[src/rtl/axis_block_sig_gen.sv]
`default_nettype none
// ============================================================================
// Module   : axis_block_sig_gen
// Purpose  : Qualifies sustained AXI-Stream stalls per channel into block
//            flags, plus first-blocker and peak-stall capture.
// Revision : 1.0 - initial release
// ============================================================================
module axis_block_sig_gen #(
   parameter int                NUM_CH       = 4,
   parameter logic [NUM_CH-1:0] CH_IS_OUT    = {NUM_CH{1'b0}},
   parameter int                STALL_THRESH = 16,
   parameter int                CNT_W        = 16,
   localparam int               IDX_W        = (NUM_CH > 1) ? $clog2(NUM_CH) : 1
) (
   input  logic              clock,
   input  logic              reset,
   input  logic              enable,
   input  logic              inst_idle,
   input  logic [NUM_CH-1:0] ch_tvalid,
   input  logic [NUM_CH-1:0] ch_tready,
   input  logic              clear_sticky,
   output logic [NUM_CH-1:0] axis_block_sigs,
   output logic              block_any,
   output logic              first_blk_valid,
   output logic [IDX_W-1:0]  first_blk_idx,
   output logic [CNT_W-1:0]  max_stall
);

   localparam logic [CNT_W-1:0] THR_M1  = CNT_W'(STALL_THRESH - 1);
   localparam logic [CNT_W-1:0] CNT_MAX = {CNT_W{1'b1}};

   logic [CNT_W-1:0]  cnt      [NUM_CH];
   logic [CNT_W-1:0]  cnt_next [NUM_CH];
   logic [NUM_CH-1:0] stall;
   logic [NUM_CH-1:0] qual;
   logic [NUM_CH-1:0] blk_next;
   logic [NUM_CH-1:0] rising;
   logic [IDX_W-1:0]  low_idx;
   logic [CNT_W-1:0]  max_next;

   always_comb begin
      stall    = '0;
      qual     = '0;
      blk_next = '0;
      for (int i = 0; i < NUM_CH; i++) begin
         stall[i] = CH_IS_OUT[i] ? (ch_tvalid[i] & ~ch_tready[i])
                                 : (ch_tready[i] & ~ch_tvalid[i]);
         qual[i]  = enable & ~inst_idle & stall[i];
         if (qual[i])
            cnt_next[i] = (cnt[i] == CNT_MAX) ? cnt[i] : cnt[i] + 1'b1;
         else
            cnt_next[i] = '0;
         blk_next[i] = qual[i] & (cnt[i] >= THR_M1);
      end
   end

   assign rising = blk_next & ~axis_block_sigs;

   // Descending scan so the lowest rising index is the one left standing.
   always_comb begin
      low_idx = '0;
      for (int i = NUM_CH - 1; i >= 0; i--) begin
         if (rising[i])
            low_idx = IDX_W'(i);
      end
   end

   always_comb begin
      max_next = max_stall;
      for (int i = 0; i < NUM_CH; i++) begin
         if (cnt_next[i] > max_next)
            max_next = cnt_next[i];
      end
   end

   always_ff @(posedge clock or posedge reset) begin
      if (reset) begin
         for (int i = 0; i < NUM_CH; i++)
            cnt[i] <= '0;
         axis_block_sigs <= '0;
         block_any       <= 1'b0;
      end else begin
         for (int i = 0; i < NUM_CH; i++)
            cnt[i] <= cnt_next[i];
         axis_block_sigs <= blk_next;
         block_any       <= |blk_next;
      end
   end

   // Clear takes priority so a flag rising in the clear cycle is not latched.
   always_ff @(posedge clock or posedge reset) begin
      if (reset) begin
         first_blk_valid <= 1'b0;
         first_blk_idx   <= '0;
         max_stall       <= '0;
      end else if (clear_sticky) begin
         first_blk_valid <= 1'b0;
         first_blk_idx   <= '0;
         max_stall       <= '0;
      end else begin
         if (!first_blk_valid && (|rising)) begin
            first_blk_valid <= 1'b1;
            first_blk_idx   <= low_idx;
         end
         max_stall <= max_next;
      end
   end

endmodule
`default_nettype wire

[config.mk]
export PLATFORM = ihp-sg13g2
export DESIGN_NAME = axis_block_sig_gen
export DESIGN_NICKNAME = d
export VERILOG_FILES = /design/src/rtl/axis_block_sig_gen.sv
export SDC_FILE = /design/constraint.sdc
export NUM_CORES = 1
export LEC_CHECK = 0
export BUFFER_PORTS_ARGS = -buffer_cell sg13g2_buf_2
export CORE_MARGIN = 35
export CORE_UTILIZATION = 64
export DETAILED_ROUTE_END_ITERATION = 8
export GPL_TIMING_DRIVEN = 0
export PLACE_DENSITY = 0.82
export SETUP_SLACK_MARGIN = 0.4
export SLEW_MARGIN = 0
export SYNTH_ARGS = -nofsm -noshare
export SYNTH_HDL_FRONTEND = slang
export SYNTH_SLANG_ARGS = --single-unit
[constraint.sdc]
create_clock -name clock -period 7.6 [get_ports clock]
set_input_delay 1.14 -clock clock [delete_from_list [all_inputs] [get_ports clock]]
set_output_delay 1.14 -clock clock [all_outputs]
set_load 0.005 [all_outputs]
# Word level (Yosys, flattened, before mapping)
# Index checks and enable logic that the tools add are counted.
# op_classes
add_sub_neg,4
magnitude_cmp,8
n_eq_ne,4
n_mux,21
bitwise_logic,20
n_reduce_logical,5
# ops
cell,count
$mux W16,13
$add A16 B1 Y16 const B,4
$eq A16 B16 Y1 const B,4
$ge A16 B4 Y1 const B,4
$gt A16 B16 Y1,4
$and A1 B1 Y1,13
$mux W2,6
$reduce_or A4 Y1,2
$not A1 Y1,5
$and A4 B4 Y4,1
$not A4 Y4,1
$mux W1,2
$reduce_bool A2 Y1,1
$logic_and A1 B1 Y1,1
$logic_not A1 Y1,1
# word_totals
register_bits,88
input_bits,13
word_cells,71

# Longest topological paths before layout
# logic_depth
word_depth,13
depth_mapped,38
depth_no_buf,27

# Least setup slack after synthesis
# Ideal clock, no wire load.
# synth_path
path_type,input to register
from,in enable
to,reg max_stall[5]
arrival_ps,5495
setup_slack_ps,1983
cell_stages,35
n_path_buf,10
cell_sequence,nor2b_1 nand2_1 buf_1 o21ai_1 nand4_1 or4_1 nor4_2 nand2b_1 a221oi_1 buf_8 buf_16 mux2_1 xnor2_1 nor3_2 and3_1 buf_4 a21o_1 buf_2 buf_4 mux2_1 o21ai_1 nand3_1 a22oi_1 and4_1 buf_4 buf_2 nand2_1 o21ai_1 a221oi_1 or4_1 a21o_1 a221oi_1 buf_4 buf_16 mux2_1
# synth_via
elab_chain_cells,12
# synth_rtl
element,line,text
start: declaration,17,"input logic enable,"
$and A1 B1 Y1 (*),48,qual[i] = enable & ~inst_idle & stall[i];
$and A1 B1 Y1,48,
$mux W16,49,if (qual[i])
$gt A16 B16 Y1,71,if (cnt_next[i] > max_next)
$mux W16,71,
$gt A16 B16 Y1,71,
$mux W16,71,
$gt A16 B16 Y1,71,
$mux W16,71,
$gt A16 B16 Y1,71,
$mux W16 (*),71,
$mux W16 (*),96,end else if (clear_sticky) begin
end signal: assignment,105,max_stall <= max_next;
end: declaration,26,output logic [CNT_W-1:0] max_stall
# Mark *: on every way between the ends. The rest lies on a longest branch, timed or not.
# A chain may end at the register's enable or synchronous reset.

# Worst setup path in the final report
# layout_path
from,in enable
to,reg max_stall[2]
# The elaborated chain is that of the path after synthesis.

==> impl_metrics.tcl <==
set metrics [dict create \
    status "finished with violations" \
    violations "max-fanout violations" \
    rows 40 \
    synthesis.area_sq_mm 0.0157 \
    vias 9692 \
    slew_viol_final 0 \
    final_cell_mix "buf_1 (134), inv_1 (101), nor2_1 (101)" \
    critPathTopFamily "buffers and inverters" \
    portBuffers 35 \
    antenna_cells 0 \
    htree_levels 4 \
    synth_fp_nets 1205 \
    clkTransAtPathRegs_ps 30 \
    setup_viol 0 \
    cts_buffers 17 \
    timing.critical_path.buf_inv 18 \
    dp_slack_ps -1030 \
    drive_gt1_share_pct 9.93 \
    gp_congestion 0.522 \
    finClkSkew_ps 5.09 \
    die_w_um 226 \
    drtIter0Drc 847 \
    max-slew-margin-rel_pct 79.1 \
    p_leak_nw 490 \
    via_per_inst 7.29 \
    cp_slowest_cell "a221oi_1" \
    setup_ws_ps 776 \
    rsz0062_at_grt "false" \
    synth-seq-cells 88 \
    clk_path_buf_depth 2 \
    cp-start-kind "input pin" \
    wl_per_cell_um 30.5 \
    hold_viol 0 \
    avgSynthCellArea_sq_um 13.1 \
    cts_sinks 88 \
    drc 0 \
    hold_class "flip-flop to flip-flop" \
    max_freq_mhz 147 \
    period_share_pct 89.8 \
    yosys_warnings 1 \
    clock-root-buffer "buf_8" \
    routed_wirelength_um 40500 \
    layout_min_cycle_time_ps 6820 \
    ioPinCount 37 \
    metal2Wirelength_um 18700 \
    wl_metal3_um 16800 \
    ys_seq_area_share_pct 27.5 \
    drv_fanout 1 \
    vdd_drop_max_mv 2.37 \
    dr.max_layer_used "Metal5" \
    taps 0 \
    synth_area_leader_cell "dfrbpq_1" \
    crit_type "input pin to flip-flop" \
    max_stage_delay_ps 350 \
    fillers 1119 \
    grt_pass1_wl_um 60800 \
    layout_commonest_cell "buf_1" \
    holdBufCountCts 0 \
    grt_antenna_before_repair 0 \
    wl_metal4_um 4870 \
    ys_types 42 \
    ant_nets 0 \
    coreArea_sq_mm 0.0236 \
    synth_area_leaders "dfrbpq_1 (28%), mux2_1 (6.4%), o21ai_1 (5.4%)" \
    grt_pass1_vias 8842 \
    crit_fanout 8 \
    area_delta_synth_final_pct 11.2 \
    required_ps 7780 \
    nNetsFinal 1336 \
    worst_pin_slew_ps 524 \
    syn_inst 1192 \
    die_h_um 226 \
    power_density_mw_per_mm2 142 \
    cts_tree "built" \
    drv_cap 0 \
    crit_path_end_kind "flip-flop" \
    drtPass1Iterations 5 \
    synth_top_cell_area_share_pct 27.5 \
    dp_hpwl_um 31600 \
    grt_use_total_pct 10.1 \
    grt_max_degree 17 \
    dieArea_sq_mm 0.0512 \
    overflow 0 \
    fin_tns_setup_ps 0 \
    clk_latency_ps 310 \
    cp.arrival_ps 7000 \
    initial_core_util_pct 66.4 \
    ys.flop_type "dfrbpq_1" \
]
## sequential cells by signal, summed over array words and instances, names as in the netlist
name / flops
axis_block_sigs: 4
block_any: 1
cnt: 64
first_blk_idx: 2
first_blk_valid: 1
max_stall: 16
## per-layer routing
layer,up-vias,GRT usage (%)
Metal1,4530,-
Metal5,-,0
Metal4,30,1.32
Metal3,706,15.0
Metal2,4426,25.4
## path summary, 6_finish.rpt
check | to | depth (start not counted) | from | slack (ps)
hold / removal | first_blk_idx[0] | 2 | first_blk_idx[0] | 290
setup / recovery | max_stall[2] | 43 | enable | 780
min in group asynchronous | max_stall[9] | 3 | reset | 1300
hold reg to reg | first_blk_idx[0] | 2 | first_blk_idx[0] | 290
setup reg to reg | max_stall[2] | 45 | cnt[51] | 960
max in group asynchronous | cnt[36] | 5 | reset | 5720
## cells in the mapped netlist (19+ instances only)
cell type and number:
buf_1 72, a22oi_1 22, a21oi_1 81, nand2_1 91
and3_1 19, nor2_1 101, nand4_1 34, nand2b_1 21
mux2_1 55, xnor2_1 56, nor4_1 23, a21o_1 50
nor3_1 31, o21ai_1 93, dfrbpq_1 88, nand3_1 60
and2_1 25, inv_1 93, a221oi_1 37
## cells by family after synthesis
logic type                count (synthesis)  synth area share, %
xor gates and xnor gates                 64                 5.94
buffers and inverters                   203                 10.6
muxes                                    58                 6.87
DFF                                      88                 27.5
AOI/OAI and AO/OA                       285                 19.3
and+or+nand+nor                         494                 29.7
## report_power, final
group | switching, mW | internal [mW]
Clock | 0.159 | 0.319
Sequential | 0.00462 | 0.640
Combinational | 0.672 | 0.678
Total | 0.835 | 1.64
## tightest hold or removal path, delay by kind of cell, from the launching register on
kind / cells / cell delay [ps]
AO/OA/AOI/OAI: 2 / 70
flip-flops: 1 / 180
## stage by stage
step	hold WS [ps]	util (%)	instance area [sq um]	std cells	power (mW)
floorplan	269	-	15700	1192	1.59
global route	302	73.8	17400	1329	2.56
global placement	271	67.7	16000	1227	1.80
detailed placement	276	69.5	16400	1284	1.86
CTS	285	73.2	17300	1316	2.37
finish	287	73.8	17400	1329	2.47
## area by class of cell
type	instances	area (sq um)	share of cell area [%]
sequential	88	4310	24.8
buffer	108	1140	6.53
inverter	95	524	3.01
timing repair buffer	112	931	5.35
multi-input combinational	901	9710	55.8
clock buffer	17	749	4.31
clock inverter	8	43.5	0.250
## what timing repair did
action | in CTS | in global routing
pin swaps | 4 | 7
gates resized for setup | 8 | 14
setup endpoints to repair | 15 | 15
setup buffers | 7 | 13
Power figures use the tool's default switching activity.
